$ cat src/rtl/mips_pkg.sv
// Shared definitions for the single-cycle MIPS core: ALU control codes and
// the state encoding of the sequential multiplier controller.
package mips_pkg;

    localparam logic [2:0] ADD = 3'b010;
    localparam logic [2:0] SUB = 3'b100;
    localparam logic [2:0] SLT = 3'b110;
    localparam logic [2:0] MUL = 3'b101;

    localparam logic [1:0] MS_IDLE = 2'b00;
    localparam logic [1:0] MS_RUN  = 2'b01;
    localparam logic [1:0] MS_DONE = 2'b10;

    typedef enum logic [1:0] {
        ST_IDLE = MS_IDLE,
        ST_RUN  = MS_RUN,
        ST_DONE = MS_DONE
    } mul_state_t;

endpackage

$ cat src/rtl/mul_sequencer_if.sv
// Handshake and operand/result bundle between the control unit (master)
// and the multi-cycle multiplier (slave).
interface mul_sequencer_if #(
    parameter int WIDTH = 32
);
    import mips_pkg::*;

    logic             Start;
    logic [WIDTH-1:0] SrcA;
    logic [WIDTH-1:0] SrcB;
    logic             Stall;
    logic             Busy;
    logic             Done;
    logic [WIDTH-1:0] Result;
    logic [WIDTH-1:0] ResultHi;

    modport master (
        output Start, SrcA, SrcB,
        input  Stall, Busy, Done, Result, ResultHi
    );

    modport slave (
        input  Start, SrcA, SrcB,
        output Stall, Busy, Done, Result, ResultHi
    );

endinterface

$ cat src/rtl/mul_datapath.sv
// Shift-add multiplier registers: multiplicand shifts left, multiplier shifts
// right, and the product accumulates whenever the multiplier LSB is set.
module mul_datapath
    import mips_pkg::*;
#(
    parameter int WIDTH = 32
) (
    input  logic               clk,
    input  logic               reset_n,
    input  logic               load,
    input  logic               step,
    input  logic [WIDTH-1:0]   srca,
    input  logic [WIDTH-1:0]   srcb,
    output logic [2*WIDTH-1:0] prod
);

    logic [2*WIDTH-1:0] mcand_reg;
    logic [WIDTH-1:0]   mplier_reg;
    logic [2*WIDTH-1:0] prod_reg;

    always_ff @(posedge clk or negedge reset_n) begin
        if (!reset_n) begin
            mcand_reg  <= '0;
            mplier_reg <= '0;
            prod_reg   <= '0;
        end else if (load) begin
            mcand_reg  <= {{WIDTH{1'b0}}, srca};
            mplier_reg <= srcb;
            prod_reg   <= '0;
        end else if (step) begin
            // Sum wraps at 2*WIDTH bits; the full product always fits.
            if (mplier_reg[0]) begin
                prod_reg <= prod_reg + mcand_reg;
            end
            mcand_reg  <= mcand_reg << 1;
            mplier_reg <= mplier_reg >> 1;
        end
    end

    assign prod = prod_reg;

endmodule

$ cat src/rtl/mul_sequencer.sv
// Multi-cycle mul controller: stalls the core for WIDTH+1 cycles and returns
// the product with a one-cycle Done strobe.
module mul_sequencer
    import mips_pkg::*;
#(
    parameter int WIDTH = 32
) (
    input  logic         clk,
    input  logic         reset_n,
    mul_sequencer_if.slave bus
);

    localparam int CNT_W = (WIDTH > 1) ? $clog2(WIDTH) : 1;

    mul_state_t         state_reg, state_next;
    logic [CNT_W-1:0]   cnt_reg, cnt_next;
    logic               busy_reg;
    logic               done_reg;
    logic               load;
    logic               step;
    logic [2*WIDTH-1:0] prod;

    always_ff @(posedge clk or negedge reset_n) begin
        if (!reset_n) begin
            state_reg <= ST_IDLE;
            cnt_reg   <= '0;
            busy_reg  <= 1'b0;
            done_reg  <= 1'b0;
        end else begin
            state_reg <= state_next;
            cnt_reg   <= cnt_next;
            busy_reg  <= (state_next == ST_RUN);
            done_reg  <= (state_next == ST_DONE);
        end
    end

    always_comb begin
        state_next = state_reg;
        cnt_next   = cnt_reg;
        load       = 1'b0;
        step       = 1'b0;
        case (state_reg)
            ST_IDLE: begin
                if (bus.Start) begin
                    load       = 1'b1;
                    cnt_next   = '0;
                    state_next = ST_RUN;
                end
            end
            ST_RUN: begin
                step     = 1'b1;
                cnt_next = cnt_reg + CNT_W'(1);
                if (cnt_reg == CNT_W'(WIDTH - 1)) begin
                    state_next = ST_DONE;
                end
            end
            ST_DONE: state_next = ST_IDLE;
            default: state_next = ST_IDLE;
        endcase
    end

    mul_datapath #(.WIDTH(WIDTH)) u_datapath (
        .clk     (clk),
        .reset_n (reset_n),
        .load    (load),
        .step    (step),
        .srca    (bus.SrcA),
        .srcb    (bus.SrcB),
        .prod    (prod)
    );

    // Stall drops in DONE so the stalled mul retires that cycle with Result.
    assign bus.Stall    = ((state_reg == ST_IDLE) && bus.Start) || (state_reg == ST_RUN);
    assign bus.Busy     = busy_reg;
    assign bus.Done     = done_reg;
    assign bus.Result   = prod[WIDTH-1:0];
    assign bus.ResultHi = prod[2*WIDTH-1:WIDTH];

endmodule

$ cat src/flat_wrapper.sv
// flat-port wrapper written by rule: the top's interface ports become plain ports
module mul_sequencer_flat import mips_pkg::*;
#(
    parameter int WIDTH = 32
)
  (clk, reset_n, bus_Start, bus_SrcA, bus_SrcB, bus_Stall, bus_Busy, bus_Done, bus_Result, bus_ResultHi);
  mul_sequencer_if #(.WIDTH(WIDTH)) bus_i ();
  input  logic clk;
  input  logic reset_n;
  input wire logic [$bits(bus_i.Start)-1:0] bus_Start;
  input wire logic [$bits(bus_i.SrcA)-1:0] bus_SrcA;
  input wire logic [$bits(bus_i.SrcB)-1:0] bus_SrcB;
  output wire logic [$bits(bus_i.Stall)-1:0] bus_Stall;
  output wire logic [$bits(bus_i.Busy)-1:0] bus_Busy;
  output wire logic [$bits(bus_i.Done)-1:0] bus_Done;
  output wire logic [$bits(bus_i.Result)-1:0] bus_Result;
  output wire logic [$bits(bus_i.ResultHi)-1:0] bus_ResultHi;
  assign bus_i.Start = bus_Start;
  assign bus_i.SrcA = bus_SrcA;
  assign bus_i.SrcB = bus_SrcB;
  assign bus_Stall = bus_i.Stall;
  assign bus_Busy = bus_i.Busy;
  assign bus_Done = bus_i.Done;
  assign bus_Result = bus_i.Result;
  assign bus_ResultHi = bus_i.ResultHi;
  mul_sequencer #(.WIDTH(WIDTH)) u_core (.clk(clk), .reset_n(reset_n), .bus(bus_i));
endmodule
$ cat config.mk
export PLATFORM = asap7
export DESIGN_NAME = mul_sequencer_flat
export DESIGN_NICKNAME = d
export VERILOG_FILES = /design/src/rtl/mips_pkg.sv /design/src/rtl/mul_sequencer_if.sv /design/src/rtl/mul_datapath.sv /design/src/rtl/mul_sequencer.sv /design/src/flat_wrapper.sv
export SDC_FILE = /design/constraint.sdc
export NUM_CORES = 1
export LEC_CHECK = 0
export BUFFER_PORTS_ARGS = -buffer_cell BUFx2_ASAP7_75t_R
export CAP_MARGIN = 20
export CORE_MARGIN = 1
export CORE_UTILIZATION = 50
export CORNER = TC
export CTS_CLUSTER_SIZE = 20
export DETAILED_ROUTE_END_ITERATION = 10
export PLACE_DENSITY_LB_ADDON = 0.12
export REMOVE_ABC_BUFFERS = 1
export SLEW_MARGIN = 25
export SYNTH_ARGS = -nofsm -noshare
export SYNTH_HDL_FRONTEND = slang
export SYNTH_HIERARCHICAL = 1
export SYNTH_MINIMUM_KEEP_SIZE = 0
export SYNTH_SLANG_ARGS = --single-unit
$ cat constraint.sdc
# times in ps, capacitances in fF
create_clock -name clk -period 910 [get_ports clk]
set_input_delay 273 -clock clk [delete_from_list [all_inputs] [get_ports clk]]
set_output_delay 273 -clock clk [all_outputs]
set_load 2 [all_outputs]
Word-level counts from Yosys, hierarchy flattened:

Index checks and enable logic that the tools add are counted.

* multiplexer cells: 15
* equal/unequal tests: 5
* $add $sub $neg: 2
* reduce and logical (&&, ||, !) cells: 8

Operator list (count)
* two-way mux 64 bit: 5
* adder 64 bit: 1
* two-way mux 32 bit: 2
* case mux 5 bit (2 select lines): 1
* nonzero test 2 bit: 3
* adder 5 x 1 -> 5 bit (second input constant): 1
* == test 5 bit (second input constant): 1
* two-way mux 5 bit: 1
* == test 2 x 1 -> 1 bit (second input constant): 2
* two-way mux 2 bit: 2
* case mux 2 bit (2 select lines): 1
* AND reduction 2 bit: 2
* two-way mux 1 bit: 3
* == test 2 bit (second input constant): 1
* logical NOT 2 bit: 1
* != test 2 bit (second input constant): 1
* logical AND 1 bit: 1
* logical OR 1 bit: 1

* logic and storage cells: 37
* output and inout bits: 67
* input port bits: 67
* register bits after elaboration: 169

Depth between registers and ports, before layout:

* word-level depth: 4
* depth in mapped cells: 11
* depth with buffers taken out: 11

Modules after synthesis:

Netlist, hierarchy kept.

Modules (own cells, without submodules)
* mul_datapath: area each 215.303 um2, cells each 1714, times used 1
* mul_sequencer: area each 5.992 um2, cells each 40, times used 1

Worst setup path after synthesis:

Ideal clock, no wire load.

* path kind: in2out
* start: input port bus_Start
* end: output port bus_Stall
* path buffers: 0
* arrival: 312.3 ps
* path slack: 324.7 ps
* data required time: 637.0 ps
* stages: 2
* path through: OAI21x1 > INVx1

* longest elaborated chain between the ends: 2

RTL lines
* start: declaration: RTL line flat_wrapper.sv:10 `input wire logic [$bits(bus_i.Start)-1:0] bus_Start;`
* logical AND 1 bit: RTL line mul_sequencer.sv:73 `assign bus.Stall = ((state_reg == ST_IDLE) && bus.Start) || (state_reg == ST_RUN);`
* logical OR 1 bit: RTL line mul_sequencer.sv:73
* end: declaration: RTL line flat_wrapper.sv:13 `output wire logic [$bits(bus_i.Stall)-1:0] bus_Stall;`

No other way between the ends.

Worst setup path in the final report:

* start: input port bus_Start
* end: register u_core.u_datapath.prod_reg[63], in the netlist u_core/u_datapath/prod[63]

* longest elaborated chain between the ends: 4

RTL lines
* two-way mux 1 bit (*): RTL line mul_sequencer.sv:44 `if (bus.Start) begin`
* two-way mux 1 bit (*): RTL line mul_sequencer.sv:42 `case (state_reg)`
* via u_core.load: RTL line mul_sequencer.sv:19 `logic load;`
* nonzero test 2 bit (no source line)
* AND reduction 2 bit (no source line)
* end signal: assignment: RTL line mul_datapath.sv:33 `prod_reg <= prod_reg + mcand_reg;`
* end: declaration: RTL line mul_datapath.sv:19 `logic [2*WIDTH-1:0] prod_reg;`

Mark *: on every way through the listed nets, which the timed path passes. The rest lies on a longest branch.
A chain may end at the register's enable or synchronous reset.

==> run metrics <==
worst slew pin tran=206 ps; RSZ-0062 raised after global routing=false; # H-tree levels=4; CP max FO=66; area grow syn2layout=8.29%; crit path capture type=register; fin crit share=0.710; I/O pin cnt=134; global-route wire length before repair=8.14 mm; router iterations before antenna repair=4; worst path arrival time=725 ps; post-route ant nets=0; vias post-DR=17,000; core area=437 um2; buffers plus inverters on the worst setup path=4; crit-path cells=BUFx2 > AND3x1 > INVx3 > BUFx6f > BUFx24 > AND2x2 > OR4x1 > AO22x1; Synth area leaders=DFFASRHQNx1 (29%), NAND2x1 (7.0%), OA211x2 (6.9%), AO21x1 (5.1%), BUFx2 (4.5%); Die Ht=23.0 um; Die Width=23.0 um; Synth area leader=DFFASRHQNx1; Reg clk slew, reported paths=17 ps; Final setup viols=0; final hold vios=0; CP Launch Type=input port; status=completed; register bit total from synthesis=167; Max Root-Sink Buffers=2; kind of cell adding the most delay to the critical path=simple AND/OR/NAND/NOR gates; post-synth design cell area=221 um2; # port buffers=133; row count=77; routed len/inst=2.51 um; final non-filler cell total=2,107; most frequent cells in the layout=INVx1 (190), NAND2x1 (177), DFFASRHQNx1 (167), TIEHIx1 (167), BUFx2 (134); placed cells=2,071; DR DRC count=0; Slew headroom=0.355; MaxCap Viol Count=0; post-CTS setup buffer count=0; die outline area=531 um2; clk_skew=6.74 ps; largest net degree at the start of global routing=116; fill count=2,462; Num CTS Buffers=17; final worst path period need=646 ps; most common cell after layout, fill and taps aside=INVx1; CTS tree=done; WS Path Type=in -> reg; Yosys cell types=43; Post-synth ARST share=1.00; Clock Tree Root=BUFx4; cts repair resizes=0; CTS hold repair buffers=0; Routed WL=5.30 mm; Post-Syn Area per Cell=0.126 um2; 1st-iter DRT viols=509; Seq/Total Area, Yosys=0.286; worst path required time=989 ps; share of the synthesized area in the top cell type=0.286; Syn. warnings=34; Max Freq=1550 MHz; Worst path max stage delay=88 ps; GRT overflow=0; # diodes=0; CP max stage cell=AND3x1; nets=2,009; share of cells above drive strength 1=0.352; number of global-route vias before repair=15,200; Hold Path Class=reg -> reg; Cells after Synth=1,754; clk sinks=167; fin. max-slew vios=0; ys flop type=DFFASRHQNx1; Total Routing Usage GR=0.120; DP Wirelength=3.92 mm; Final Wtd Congestion=0.600; DR vias/cell=8.08; Clk Latency, worst-skew pair=93 ps; Initial Utilization=0.507
## worst reg2reg max path: cells and delay by family (launching register included)
kind / cells / stage delay [ps]
AO/OA/AOI/OAI: 1 / 26
AND/OR/NAND/NOR: 3 / 240
flip-flops: 1 / 100
buffers and inverters: 3 / 180
## cells by family (layout without fill, tap and decap cells)
family	after synthesis	count (layout)	share of synthesized area
other cells	2	167	0.000395
simple gates	566	566	0.237
compound gates	534	534	0.287
flops	167	167	0.286
fa+ha+maj	37	37	0.0223
xor+xnor	112	112	0.0812
buf+inv	336	370	0.0861
## synthesized netlist by cell type, types with 7 or more instances
cell type and count:
AO31x2 8, BUFx2 137, MAJx2 36, NOR3x1 8, NAND3x1 11, NAND2x1 177, OR2x2 40, OR3x1 32
OAI22x1 12, AO211x2 9, DFFASRHQNx1 167, OA211x2 131, OA31x2 7, AO32x1 11, AOI21x1 51, AO21x1 129
OA21x2 75, INVx1 191, AND3x1 67, NOR2x1 48, AND2x2 85, OAI21x1 36, OR4x1 26, AO221x1 25
XNOR2x2 52, AOI211x1 20, XOR2x2 59, AND4x1 63
## metal layers
metal / GRT usage / wire length, um
M7: 0 / 0
M6: 0 / 0
M5: 0.0227 / 100
M4: 0.0351 / 475
M3: 0.245 / 2680
M2: 0.282 / 2040
## stage by stage
step | TNS, ps | setup slack, ps | hold WS, ps | cell area (um2) | utilization
6_report | 0 | 264 | 63.0 | 240 | 0.549
5_1_grt | 0 | 269 | 65.8 | 240 | 0.549
4_1_cts | 0 | 280 | 63.0 | 238 | 0.545
3_5_place_dp | 0 | 189 | 63.4 | 233 | 0.534
3_3_place_gp | 0 | 195 | 63.0 | 233 | 0.534
2_1_floorplan | -9599 | -281 | 60.5 | 218 | -
## final cells by class
type	instances	area, um2	area share
tie	167	7.30	0.0305
multi-input combinational	1249	139	0.579
inverter	193	8.51	0.0355
clock buffer	22	4.10	0.0171
sequential	167	63.3	0.264
timing repair buffer	146	12.3	0.0512
tap	154	4.49	0.0187
clock inverter	9	0.816	0.00341
## final timing paths
check                                       start                         endpoint  slack, ps  cells past startpoint
worst max-delay path                    bus_Start       u_core/u_datapath/prod[63]        264                      8
worst min-delay path            u_core/cnt_reg[4]                u_core/cnt_reg[4]         63                      1
worst max register to register    u_core/bus.Done       u_core/u_datapath/prod[63]        354                      7
worst min register to register  u_core/cnt_reg[4]                u_core/cnt_reg[4]         63                      1
max in group asynchronous                 reset_n        u_core/u_datapath/prod[9]        593                      2
min in group asynchronous                 reset_n  u_core/u_datapath/mplier_reg[5]        185                      1
Power is not shown: default switching activity piles up to over one toggle a cycle in this logic, so the estimate is an artifact.
